`config.mk`:
```
export PLATFORM = asap7
export DESIGN_NAME = max_stream_driver_flat
export DESIGN_NICKNAME = d
export VERILOG_FILES = /design/src/rtl/max_stream_driver_pkg.sv /design/src/rtl/max_stream_driver_if.sv /design/src/rtl/max_stream_driver_pair_buffer.sv /design/src/rtl/max_stream_driver.sv /design/src/flat_wrapper.sv
export SDC_FILE = /design/constraint.sdc
export NUM_CORES = 1
export LEC_CHECK = 0
export ABC_CLOCK_PERIOD_IN_PS = 190
export BUFFER_PORTS_ARGS = -buffer_cell BUFx2_ASAP7_75t_R
export CAP_MARGIN = 0
export CORE_MARGIN = 1
export CORE_UTILIZATION = 30
export CORNER = BC
export DETAILED_ROUTE_END_ITERATION = 7
export PLACE_DENSITY = 0.51
export SKIP_CTS_REPAIR_TIMING = 1
export SLEW_MARGIN = 0
export SYNTH_ARGS = -nofsm -noshare
export SYNTH_HDL_FRONTEND = slang
export SYNTH_SLANG_ARGS = --single-unit
```
`constraint.sdc`:
```
# times in ps, capacitances in fF
create_clock -name clk -period 190 [get_ports clk]
set_input_delay 0 -clock clk [delete_from_list [all_inputs] [get_ports clk]]
set_output_delay 0 -clock clk [all_outputs]
set_load 1 [all_outputs]
```
`src/rtl/max_stream_driver_pkg.sv`:
```
// Shared types for the find_MAX operand-stream initiator: FSM encoding,
// opcodes and the buffered operand-pair layout.
package max_stream_driver_pkg;

  localparam int DW = 8;
  localparam int IW = 3;

  typedef enum logic [2:0] {
    IDLE     = 3'd0,
    START    = 3'd1,
    ONE_LEFT = 3'd2,
    SEND     = 3'd3,
    WAIT_FIN = 3'd4
  } state_t;

  localparam logic [IW-1:0] OP_ADD     = 3'b000;
  localparam logic [IW-1:0] OP_SUB     = 3'b001;
  localparam logic [IW-1:0] OP_AND     = 3'b010;
  localparam logic [IW-1:0] OP_OR      = 3'b011;
  localparam logic [IW-1:0] OP_XOR     = 3'b100;
  localparam logic [IW-1:0] OP_SHL     = 3'b101;
  localparam logic [IW-1:0] OP_SHR     = 3'b110;
  localparam logic [IW-1:0] OP_ROL_ADD = 3'b111;

  typedef struct packed {
    logic [DW-1:0] a;
    logic [DW-1:0] b;
    logic [IW-1:0] instr;
  } pair_t;

endpackage

```
`src/rtl/max_stream_driver_if.sv`:
```
// Operand stream toward find_MAX plus its finish/maximum return path.
interface max_stream_driver_if;
  import max_stream_driver_pkg::*;

  logic          start;
  logic          valid;
  logic          one_left;
  logic [DW-1:0] data_a;
  logic [DW-1:0] data_b;
  logic [IW-1:0] instruction;
  logic          finish_in;
  logic [DW-1:0] maximum_in;

  modport master (
    output start, valid, one_left, data_a, data_b, instruction,
    input  finish_in, maximum_in
  );

  modport slave (
    input  start, valid, one_left, data_a, data_b, instruction,
    output finish_in, maximum_in
  );

endinterface

```
`src/rtl/max_stream_driver_pair_buffer.sv`:
```
// Host-loaded operand-pair store; unreset registers, async read by index.
module max_stream_driver_pair_buffer
  import max_stream_driver_pkg::*;
#(
  parameter int DEPTH = 8,
  parameter int AW    = 3
) (
  input  logic          clk,
  input  logic          we,
  input  logic [AW-1:0] waddr,
  input  pair_t         wdata,
  input  logic [AW-1:0] raddr,
  output pair_t         rdata
);

  pair_t mem [DEPTH];

  always_ff @(posedge clk)
    if (we) mem[waddr] <= wdata;

  assign rdata = mem[raddr];

endmodule

```
`src/rtl/max_stream_driver.sv`:
```
// Replays N buffered operand pairs with start/one_left framing, then waits
// (bounded) for finish and captures the returned maximum.
module max_stream_driver
  import max_stream_driver_pkg::*;
#(
  parameter int DEPTH   = 8,
  parameter int AW      = 3,
  parameter int TIMEOUT = 16
) (
  input  logic           clk,
  input  logic           rst_n,
  input  logic           wr_en,
  input  logic [AW-1:0]  wr_addr,
  input  logic [DW-1:0]  wr_data_a,
  input  logic [DW-1:0]  wr_data_b,
  input  logic [IW-1:0]  wr_instr,
  input  logic           go,
  input  logic [AW:0]    count,
  input  logic           stall,
  max_stream_driver_if.master bus,
  output logic           busy,
  output logic           done,
  output logic [DW-1:0]  result,
  output logic           timeout_err
);

  localparam int TW = $clog2(TIMEOUT + 1);

  state_t        state_q, state_d;
  logic [AW:0]   idx_q, idx_d, n_q, n_d;
  logic [TW-1:0] tcnt_q, tcnt_d;
  pair_t         pair_q, pair_d, rd_pair;
  logic          start_q, start_d, valid_q, valid_d, ol_q, ol_d;
  logic          busy_d, done_d, terr_d, launch;
  logic [DW-1:0] result_d;

  max_stream_driver_pair_buffer #(.DEPTH(DEPTH), .AW(AW)) u_buf (
    .clk   (clk),
    .we    (wr_en && !busy),
    .waddr (wr_addr),
    .wdata ('{a: wr_data_a, b: wr_data_b, instr: wr_instr}),
    .raddr (idx_q[AW-1:0]),
    .rdata (rd_pair)
  );

  // Outputs are registered, so each transition computes what the next
  // cycle shows: a beat is launched on the edge that enters its cycle.
  always_comb begin
    state_d  = state_q;
    idx_d    = idx_q;
    n_d      = n_q;
    tcnt_d   = tcnt_q;
    pair_d   = pair_q;
    start_d  = 1'b0;
    valid_d  = 1'b0;
    ol_d     = 1'b0;
    busy_d   = busy;
    done_d   = 1'b0;
    result_d = result;
    terr_d   = timeout_err;
    launch   = 1'b0;
    case (state_q)
      IDLE: if (go && count != '0) begin
        state_d = START;
        n_d     = (count > (AW+1)'(DEPTH)) ? (AW+1)'(DEPTH) : count;
        idx_d   = '0;
        terr_d  = 1'b0;
        start_d = 1'b1;
        busy_d  = 1'b1;
      end
      START: if (n_q == (AW+1)'(1)) begin
        state_d = ONE_LEFT;
        ol_d    = 1'b1;
      end else begin
        state_d = SEND;
        launch  = 1'b1;
      end
      ONE_LEFT: begin
        state_d = SEND;
        launch  = 1'b1;
      end
      SEND: if (idx_q == n_q) begin
        state_d = WAIT_FIN;
        tcnt_d  = '0;
      end else begin
        launch  = 1'b1;
      end
      WAIT_FIN: if (bus.finish_in) begin
        state_d  = IDLE;
        result_d = bus.maximum_in;
        done_d   = 1'b1;
        busy_d   = 1'b0;
      end else if (tcnt_q == TW'(TIMEOUT - 1)) begin
        state_d  = IDLE;
        result_d = '0;
        terr_d   = 1'b1;
        done_d   = 1'b1;
        busy_d   = 1'b0;
      end else begin
        tcnt_d   = tcnt_q + 1'b1;
      end
      default: state_d = IDLE;
    endcase
    // A stalled launch is a bubble: index and data hold.
    if (launch && !stall) begin
      valid_d = 1'b1;
      pair_d  = rd_pair;
      ol_d    = ((AW+1)'(idx_q + (AW+1)'(2)) == n_q);
      idx_d   = idx_q + 1'b1;
    end
  end

  always_ff @(posedge clk or negedge rst_n) begin
    if (!rst_n) begin
      state_q     <= IDLE;
      idx_q       <= '0;
      n_q         <= '0;
      tcnt_q      <= '0;
      pair_q      <= '0;
      start_q     <= 1'b0;
      valid_q     <= 1'b0;
      ol_q        <= 1'b0;
      busy        <= 1'b0;
      done        <= 1'b0;
      result      <= '0;
      timeout_err <= 1'b0;
    end else begin
      state_q     <= state_d;
      idx_q       <= idx_d;
      n_q         <= n_d;
      tcnt_q      <= tcnt_d;
      pair_q      <= pair_d;
      start_q     <= start_d;
      valid_q     <= valid_d;
      ol_q        <= ol_d;
      busy        <= busy_d;
      done        <= done_d;
      result      <= result_d;
      timeout_err <= terr_d;
    end
  end

  assign bus.start       = start_q;
  assign bus.valid       = valid_q;
  assign bus.one_left    = ol_q;
  assign bus.data_a      = pair_q.a;
  assign bus.data_b      = pair_q.b;
  assign bus.instruction = pair_q.instr;

endmodule

```
`src/flat_wrapper.sv`:
```
// flat-port wrapper written by rule: the top's interface ports become plain ports
module max_stream_driver_flat import max_stream_driver_pkg::*;
#(
  parameter int DEPTH   = 8,
  parameter int AW      = 3,
  parameter int TIMEOUT = 16
)
  (clk, rst_n, wr_en, wr_addr, wr_data_a, wr_data_b, wr_instr, go, count, stall, busy, done, result, timeout_err, bus_start, bus_valid, bus_one_left, bus_data_a, bus_data_b, bus_instruction, bus_finish_in, bus_maximum_in);
  max_stream_driver_if bus_i ();
  input  logic clk;
  input  logic rst_n;
  input  logic wr_en;
  input  logic [AW-1:0] wr_addr;
  input  logic [DW-1:0] wr_data_a;
  input  logic [DW-1:0] wr_data_b;
  input  logic [IW-1:0] wr_instr;
  input  logic go;
  input  logic [AW:0] count;
  input  logic stall;
  output logic busy;
  output logic done;
  output logic [DW-1:0] result;
  output logic timeout_err;
  output wire logic [$bits(bus_i.start)-1:0] bus_start;
  output wire logic [$bits(bus_i.valid)-1:0] bus_valid;
  output wire logic [$bits(bus_i.one_left)-1:0] bus_one_left;
  output wire logic [$bits(bus_i.data_a)-1:0] bus_data_a;
  output wire logic [$bits(bus_i.data_b)-1:0] bus_data_b;
  output wire logic [$bits(bus_i.instruction)-1:0] bus_instruction;
  input wire logic [$bits(bus_i.finish_in)-1:0] bus_finish_in;
  input wire logic [$bits(bus_i.maximum_in)-1:0] bus_maximum_in;
  assign bus_start = bus_i.start;
  assign bus_valid = bus_i.valid;
  assign bus_one_left = bus_i.one_left;
  assign bus_data_a = bus_i.data_a;
  assign bus_data_b = bus_i.data_b;
  assign bus_instruction = bus_i.instruction;
  assign bus_i.finish_in = bus_finish_in;
  assign bus_i.maximum_in = bus_maximum_in;
  max_stream_driver #(.DEPTH(DEPTH), .AW(AW), .TIMEOUT(TIMEOUT)) u_core (.clk(clk), .rst_n(rst_n), .wr_en(wr_en), .wr_addr(wr_addr), .wr_data_a(wr_data_a), .wr_data_b(wr_data_b), .wr_instr(wr_instr), .go(go), .count(count), .stall(stall), .bus(bus_i), .busy(busy), .done(done), .result(result), .timeout_err(timeout_err));
endmodule
```
Word level (Yosys, flattened, before mapping) --
Memories as Yosys holds them, arrays and structs flattened. A register that Yosys moved wholly into a read port is not among the register bits. Index checks and enable logic that the tools add are counted.
Storage, ports and cells: flip-flop bits (word level) 30, output and inout port bits 33, latch bits 0, ROM bits 0, RAM bits 152, input port bits 40, memories kept 1
Operators by class: divide/modulo/power cells 0, eq/ne operators 14, reductions and logical operators 20, add/sub/neg operators 3, muxes and demuxes 38, magnitude comparators 1, multipliers 0, shift operators 0, bitwise logic cells 0
Memory list:
- u_core.u_buf.mem | words 8, bits a word 19, read ports 1, clocked after Yosys merged registers in 1, write ports 1, RTL line max_stream_driver_pair_buffer.sv:16 | pair_t mem [DEPTH];
Operator list (count):
- 1-bit 2-to-1 mux | 20
- 4-bit 2-to-1 mux | 4
- 8-bit 2-to-1 mux | 2
- 5-bit 2-to-1 mux | 3
- 3-bit one-hot mux with 5 select lines | 1
- 3-bit 2-to-1 mux | 4
- 5-bit one-hot mux with 2 select lines | 1
- 2-bit nonzero test | 5
- 4-bit == test | 2
- 4-bit AND reduction | 2
- 3-bit by 2-bit == test with 1-bit output (second input constant) | 2
- 2-bit by 1-bit != test with 1-bit output (second input constant) | 3
- 2-bit AND reduction | 3
- 3-bit AND reduction | 2
- 5-bit by 1-bit adder with 5-bit output (second input constant) | 1
- 5-bit by 4-bit == test with 1-bit output (second input constant) | 1
- 4-bit by 1-bit adder with 4-bit output (second input constant) | 1
- 4-bit by 2-bit adder with 4-bit output (second input constant) | 1
- 4-bit by 1-bit == test with 1-bit output (second input constant) | 1
- 4-bit greater-than comparator (second input constant) | 1
- 2-bit != test (second input constant) | 2
- 1-bit one-hot mux with 2 select lines | 2
- 4-bit nonzero test | 1
- 3-bit by 1-bit == test with 1-bit output (second input constant) | 1
- 6 further kinds | 10

Depth between registers and ports, before layout --
Gate-level depths: netlist of run 1.
depth after elaboration 6, mapped depth 8, depth with buffers taken out 6

Hierarchy --
A second synthesis of run 1 with hierarchy kept.
Second synthesis, totals: cells, all modules 1008, area total of the unflattened synthesis 133.772 um^2
By module, submodules not included:
- max_stream_driver_pair_buffer | cells each 774, times used 1, seq. area each 44.323 um^2, area an instance 98.721 um^2
- max_stream_driver | cells each 234, times used 1, seq. area each 18.575 um^2, area an instance 35.050 um^2

Least setup slack after synthesis of run 1 --
Ideal clock, no wire load.
path kind flip-flop to flip-flop, start register u_core.idx_q[0], end register, netlist name u_core.bus.data_b[0], setup slack -8.7 ps, stages on the path, launching flop included 7, period minus slack after synthesis 198.7 ps, path buffers 1, library setup time 14.8 ps, data arrival time 184.0 ps, path through DFFASRHQNx1 > XNOR2x2 > AND5x1 > OAI22x1 > BUFx2 > AND4x1 > AO21x1
On the way: longest elaborated chain between the ends 4
RTL lines:
- start: declaration | RTL line max_stream_driver.sv:30 | logic [AW:0] idx_q, idx_d, n_q, n_d;
- start signal: assignment | RTL line max_stream_driver.sv:129 | idx_q <= idx_d;
- 4-bit == test | RTL line max_stream_driver.sv:82 | SEND: if (idx_q == n_q) begin
- 1-bit 2-to-1 mux | RTL line max_stream_driver.sv:82
- 1-bit one-hot mux with 3 select lines | RTL line max_stream_driver.sv:62 | case (state_q)
- 1-bit logical AND | RTL line max_stream_driver.sv:105 | if (launch && !stall) begin
Several ways; a longest one is shown, not always the timed one. A chain may end at the register's enable or synchronous reset.

Worst setup path in the final report of run 1 --
start register u_core.idx_q[1], end register, netlist name u_core.bus.data_a[6]
On the way: longest elaborated chain between the ends 4
RTL lines (RTL line):
- 4-bit == test | max_stream_driver.sv:82
- 1-bit 2-to-1 mux | max_stream_driver.sv:82
- 1-bit one-hot mux with 3 select lines | max_stream_driver.sv:62
- 1-bit logical AND | max_stream_driver.sv:105
Several ways; a longest one is shown, not always the timed one.

==> summary.md, run 1 <==
| Metric | Value |
|---|---|
| Status | `finished with violations` |
| Failing checks | `negative setup slack` |
| Max-slew violations | `0` |
| Largest net degree at the start of global routing | `32` |
| Max cap viols | `0` |
| CP startpoint kind | `flop` |
| Mean post-synth cell area | `0.1292 um^2` |
| Via Count | `10050` |
| Worst Skew | `approximately 5.5 ps` |
| Worst slew pin tran | `61.07 ps` |
| Port bufs | `72` |
| Maximum vdd drop | `0.01265 V` |
| Area leader, netlist | `DFFHQNx1` |
| Core area | `444.7 um^2` |
| Gp weighted congestion | `0.5585` |
| Final worst setup slack | `-20.89 ps` |
| Vias per cell | `6.412` |
| First-pass GRT wire length | `4430 um` |
| Highest cell delay on the worst timing path | `54 ps` |
| Avg WL per Cell | `1.950 um` |
| Buf+Inv Stages, Crit Path | `2` |
| Main flop type after synthesis | `DFFHQNx1` |
| Pwr Density | `roughly 43000 mW/mm^2` |
| CP max FO | `31` |
| FFs w/ async S/R, synth | `about a quarter` |
| Most frequent cells after synthesis | `AO21x1 (179), NOR2x1 (165), DFFHQNx1 (152), INVx1 (128), NAND2x1 (84)` |
| Family of cells with the greatest summed delay on the critical path | `flip-flops` |
| Post-route ant nets | `0` |
| Cells along the critical path | `BUFx3 -> BUFx12f -> NAND2x2 -> OA211x2 -> OR3x1 -> AND4x1 -> AO21x1` |
| Setup CP Type | `flop to flop` |
| Share of layout cells above drive strength 1 | `between 30% and 40%` |
| Final HPWL DP | `~2000 um` |
| Post-synthesis sequential area ratio | `46.79%` |
| # DRC | `0` |
| Clock H-tree levels | `1` |
| Synth Register Bits | `201` |
| Worst slack, placed | `-14.54 ps` |
| Fin Hold WS | `about 6 ps` |
| Io pins | `73` |
| Final min period | `between 200 and 250 ps` |
| CP max stage cell | `DFFASRHQNx1` |
| Final period utilization | `111.0%` |
| Starting Density | `30.23%` |
| Rows | `78` |
| RSZ-0062 raised after global routing | `yes` |
| Gr usage total | `6.485%` |
| Critical Path RT | `248 ps` |
| # fillers | `~2300` |
| CP arrival | `between 200 and 300 ps` |
| Post-layout util | `38.26%` |
| First DRT Iteration DRCs | `~260` |
| Final Non-Filler Cells | `1568` |
| CTS root buf | `BUFx4` |
| Fmax | `4.742 GHz` |
| Inserted Diodes | `0` |
| Vias in the first global route | `7969` |
| Die ar. | `536.7 um^2` |
| Main area contributors after synthesis | `DFFHQNx1 (33%), DFFASRHQNx1 (14%), AO21x1 (12%)` |
| Hold Path Class | `input port to flop` |
| DIE WIDTH | `about 23 um` |
| Syn. warnings | `1` |
| M4 wire length | `214 um` |
| Lkg Pwr | `0.1019 uW` |
| Netlist cell types | `33` |
| Total CTS buffers | `25` |
| Final #Nets | `1435` |
| Pre-Repair DR Iteration Count | `4` |
| Post-synth top area share | `~33%` |
| Worst-Skew Late Latency | `72 ps` |
| Hold Vio Cnt, Final | `0` |
| Syn Inst Count | `1040` |
| M2 wire length | `1369 um` |
| Routed M3 length | `1408 um` |
| Most common cell in the synthesized netlist | `AO21x1` |
| Cell Area, Synth | `134.4 um^2` |
| Total Routed Length | `3057 um` |
| Die Y | `23.17 um` |
| Dpl cells | `1311` |
| Clk slew on worst S/H paths | `roughly 12 ps` |
| Area Overhead vs Synth | `26.56%` |
| Clk sink count | `201` |
| CP Capture Type | `flop` |
| Power Total | `7369 uW` |
| CTS Buffer Depth | `3` |
| Max-slew headroom | `80.92%` |
| CTS tree | `done` |
| Setup violators final | `24` |
| Overflow after GRT | `0` |
## final cells by class
type | instances | area (um^2) | area share, %
Timing Repair Buffer | 354 | 28.53 | 16.77
Multi-Input combinational cell | 634 | 60.13 | 35.34
Inverter | 130 | 5.759 | 3.385
Tie cell | 49 | 2.143 | 1.260
Tap cell | 156 | 4.549 | 2.674
Sequential cell | 201 | 62.90 | 36.97
Clock inverter | 1 | 0.1021 | 0.05999
Clock buffer | 43 | 6.007 | 3.531
## worst paths after layout
check	startpoint	to	slack [ps]	cells after the start
min	stall	u_core.idx_q[3]$_DFFE_PN0P_	6	7
max in group asynchronous	rst_n	u_core.idx_q[2]$_DFFE_PN0P_	152	8
max reg2reg	u_core.idx_q[1]$_DFFE_PN0P_	u_core.bus.data_a[6]$_DFFE_PN0P_	-21	7
min in group asynchronous	rst_n	u_core.bus.valid$_DFF_PN0_	12	8
min reg2reg	u_core.tcnt_q[3]$_DFFE_PN0P_	u_core.tcnt_q[3]$_DFFE_PN0P_	40	1
max	u_core.idx_q[1]$_DFFE_PN0P_	u_core.bus.data_a[6]$_DFFE_PN0P_	-21	7
## worst reg2reg max path, delay by kind of cell, from the launching register on
family,cells,stage delay [ps]
AO/OA/AOI/OAI,2,32
buffers and inverters,2,45
flip-flops,1,54
AND/OR/NAND/NOR,3,67
## flip-flops by register name (all words and copies together) (netlist names)
register / flops
u_core.bus.data_a: 8
u_core.idx_q: 4
u_core.u_buf.mem: 152
u_core.bus.one_left: 1
u_core.busy: 1
u_core.timeout_err: 1
u_core.state_q: 3
u_core.bus.start: 1
u_core.bus.instruction: 3
u_core.n_q: 4
u_core.tcnt_q: 5
u_core.bus.valid: 1
u_core.done: 1
u_core.bus.data_b: 8
u_core.result: 8
## cell families (layout without fill, tap and decap cells)
group | count (synthesis) | after routing | synth area share, %
buffers and inverters | 204 | 528 | 8.591
other | 1 | 49 | 0.03254
AOI/OAI and AO/OA | 286 | 286 | 21.25
xor gates and xnor gates | 4 | 4 | 0.4990
and+or+nand+nor | 344 | 344 | 22.83
DFF | 201 | 201 | 46.79
## layout by cell type (no fill, tap or decap), types with 23 or more instances in the layout
master / Yosys / routed
BUFx2: 58 / 289
AO21x1: 179 / 179
NOR2x1: 165 / 165
DFFHQNx1: 152 / 152
INVx1: 128 / 127
NAND2x1: 84 / 81
OA211x2: 79 / 79
DFFASRHQNx1: 49 / 49
TIEHIx1: 1 / 49
BUFx3: 13 / 45
OR3x1: 42 / 42
BUFx6f: 3 / 24
AND4x1: 24 / 23
## per-layer routing
| layer | up-vias | global-route usage, % | part of all wire (%) |
|---|---|---|---|
| M7 | - | 0 | 0 |
| M6 | 0 | 0 | 0 |
| M5 | 0 | 1.718 | 2.1 |
| M4 | 60 | 1.786 | 7.0 |
| M3 | 407 | 12.15 | 46 |
| M2 | 5485 | 16.15 | 45 |
| M1 | 4102 | - | - |
## stage by stage
step	area, um^2	TNS, ps
finish	170.1	-263.2
global route	170.1	-329.0
floorplan	136.5	-113.0
detailed placement	147.9	-134.4
CTS	154.0	-209.3
global placement	147.9	-96.64
## power breakdown
part	internal (uW)	total, uW	switching [uW]
Combinational	1800	3220	1430
Sequential	2450	2790	341
Clock	765	1350	587
Total	5010	7370	2360
Note: power is estimated with default switching activity, not from simulation.
==> run 2: changes to the inputs <==
--- a/config.mk
+++ b/config.mk
@@ -5,14 +5,14 @@
 export SDC_FILE = /design/constraint.sdc
 export NUM_CORES = 1
 export LEC_CHECK = 0
-export ABC_CLOCK_PERIOD_IN_PS = 190
+export ABC_CLOCK_PERIOD_IN_PS = 225
 export BUFFER_PORTS_ARGS = -buffer_cell BUFx2_ASAP7_75t_R
 export CAP_MARGIN = 0
 export CORE_MARGIN = 1
 export CORE_UTILIZATION = 30
 export CORNER = BC
 export DETAILED_ROUTE_END_ITERATION = 7
-export PLACE_DENSITY = 0.51
+export PLACE_DENSITY = 0.5
 export SKIP_CTS_REPAIR_TIMING = 1
 export SLEW_MARGIN = 0
 export SYNTH_ARGS = -nofsm -noshare
==> constraint.sdc (replaced) <==
# times in ps, capacitances in fF
create_clock -name clk -period 225 [get_ports clk]
set_input_delay 0 -clock clk [delete_from_list [all_inputs] [get_ports clk]]
set_output_delay 0 -clock clk [all_outputs]
set_load 1 [all_outputs]
==> run 2 against run 1 <==
The run now ends clean; maximum frequency fell by 1.7%; final cell count fell by 1.1%; combinational power fell by 20%; sequential share of layout area rose by 0.69 points; global-route usage barely moved; via count fell by 1.9%.
==> summary.md, run 2 (synthesis gave the netlist of run 1 again) <==
| Metric | Value |
|---|---|
| Pre-Repair DR Iteration Count | `4` |
| CP max FO | `23` |
| DIE WIDTH | `23.17 um` |
| Worst slack, placed | `16.92 ps` |
| Worst reg2reg endpoint | `u_core.bus.instruction[0]$_DFFE_PN0P_` |
| Gr usage total | `6.453%` |
| R2R Setup Slk | `10 ps` |
| Largest net degree at the start of global routing | `39` |
| CTS Buffer Depth | `3` |
| Worst-Skew Late Latency | `73 ps` |
| Most common cell after layout, fill and taps aside | `BUFx2` |
| Most frequent cells in the layout | `BUFx2 (306), AO21x1 (179), NOR2x1 (165), DFFHQNx1 (152), INVx1 (129)` |
| First DRT Iteration DRCs | `226` |
| Pwr Density | `35860 mW/mm^2` |
| Worst Skew | `5.506 ps` |
| Final #Nets | `roughly 1400` |
| CP arrival | `272 ps` |
| Vias per cell | `6.357` |
| Core area | `444.7 um^2` |
| Avg WL per Cell | `between 1.5 and 2 um` |
| Io pins | `73` |
| Reg2reg path depth | `7` |
| Vias in the first global route | `7972` |
| Final min period | `214.6 ps` |
| Placed Area | `145.1 um^2` |
| Final Non-Filler Cells | `roughly 1600` |
| Total Routed Length | `3029 um` |
| Post-route ant nets | `0` |
| Hold Path Class | `input port to flop` |
| GR Util M3 | `12.52%` |
| Die Y | `23.17 um` |
| Capture point of the critical path | `u_core.bus.instruction[0]$_DFFE_PN0P_` |
| Total CTS buffers | `24` |
| Maximum vdd drop | `0.01041 V` |
| Share of layout cells above drive strength 1 | `34.70%` |
| Final period utilization | `95.38%` |
| CP startpoint kind | `flop` |
| CTS tree | `done` |
| Rows | `78` |
| Gp weighted congestion | `0.5265` |
| CP Capture Type | `flop` |
| Post-route cell area | `167.0 um^2` |
| First-pass GRT wire length | `4407 um` |
| Max cap viols | `0` |
| M4 usage | `1.822%` |
| Worst slew pin tran | `100.1 ps` |
| Final worst setup slack | `10.40 ps` |
| Setup violators final | `0` |
| Fin Hold WS | `2.723 ps` |
| Max FFs per register | `152` |
| Fmax | `4.660 GHz` |
| CTS root buf | `BUFx4` |
| Die ar. | `536.7 um^2` |
| Starting Density | `between 30% and 40%` |
| Critical Path RT | `283 ps` |
| Max-slew headroom | `68.73%` |
| # DRC | `0` |
| CP startpoint | `u_core.idx_q[1]$_DFFE_PN0P_` |
| Via Count | `9859` |
| Hold Vio Cnt, Final | `0` |
| Largest Register | `u_core.u_buf.mem` |
| M2 usage | `15.58%` |
| Clk sink count | `roughly 200` |
| Inserted Diodes | `0` |
| Port bufs | `72` |
| Final HPWL DP | `approximately 1900 um` |
| RR Startpoint | `u_core.idx_q[1]$_DFFE_PN0P_` |
| Overflow after GRT | `0` |
| Clock H-tree levels | `1` |
| Area Overhead vs Synth | `24.25%` |
| Lkg Pwr | `0.09855 uW` |
| GRT Max-Usage Layer | `M2` |
| Clk slew on worst S/H paths | `between 10 and 15 ps` |
| Max-slew violations | `0` |
| RSZ-0062 raised after global routing | `no` |
| Setup TNS | `0 ps` |
| Status | `finished, final reports clean` |
| Setup CP Type | `flop to flop` |
| Dpl cells | `1285` |
-- run 2: stage by stage --
stage	power, uW	utilization (%)
finish	5989	37.56
global route	6217	37.56
CTS	5883	33.87
detailed placement	4831	32.63
global placement	4827	32.63
floorplan	4444	-
-- run 2: worst min path at each step --
stage,cells past startpoint,endpoint,from,slack (ps)
2_1_floorplan,0,u_core.bus.data_a[0]$_DFFE_PN0P_,rst_n,-17
3_3_place_gp,1,u_core.bus.data_a[6]$_DFFE_PN0P_,rst_n,16
3_5_place_dp,1,u_core.bus.data_a[6]$_DFFE_PN0P_,rst_n,15
4_1_cts,1,u_core.bus.data_a[6]$_DFFE_PN0P_,rst_n,-63
5_1_grt,6,u_core.u_buf.mem[2][17]$_DFFE_PP_,wr_data_a[6],-0.06
6_report,6,u_core.u_buf.mem[2][17]$_DFFE_PP_,wr_data_a[6],3
-- run 2: critical path: stages, from the launching register on --
cell	delay, ps
DFFASRHQNx1	50
BUFx6f	24
BUFx3	33
NAND2x1	17
OA211x2	21
OR3x1	12
AND4x1	22
AO21x1	12
-- run 2: where the power goes --
group	switching [uW]	total [uW]	internal, uW
sequential	294	2360	2070
combinational	1150	2560	1410
clock	479	1060	586
total	1920	5990	4070
-- run 2: cell type report --
type / count / area, um^2
inverters: 130 / 5.745
multi-input cells: 634 / 59.92
repair buffers: 340 / 26.23
flip-flops and latches: 201 / 62.90
fillers: 2250 / 277.6
clock inverters: 1 / 0.04374
clock buffers: 40 / 5.482
tie cells: 49 / 2.143
well taps: 156 / 4.549
-- run 2: routing by layer --
metal / vias up / routed length (um)
M1: 4071 / -
M2: 5362 / 1326
M3: 362 / 1448
M4: 64 / 187
M5: 0 / 66
M6: 0 / 0
M7: - / 0
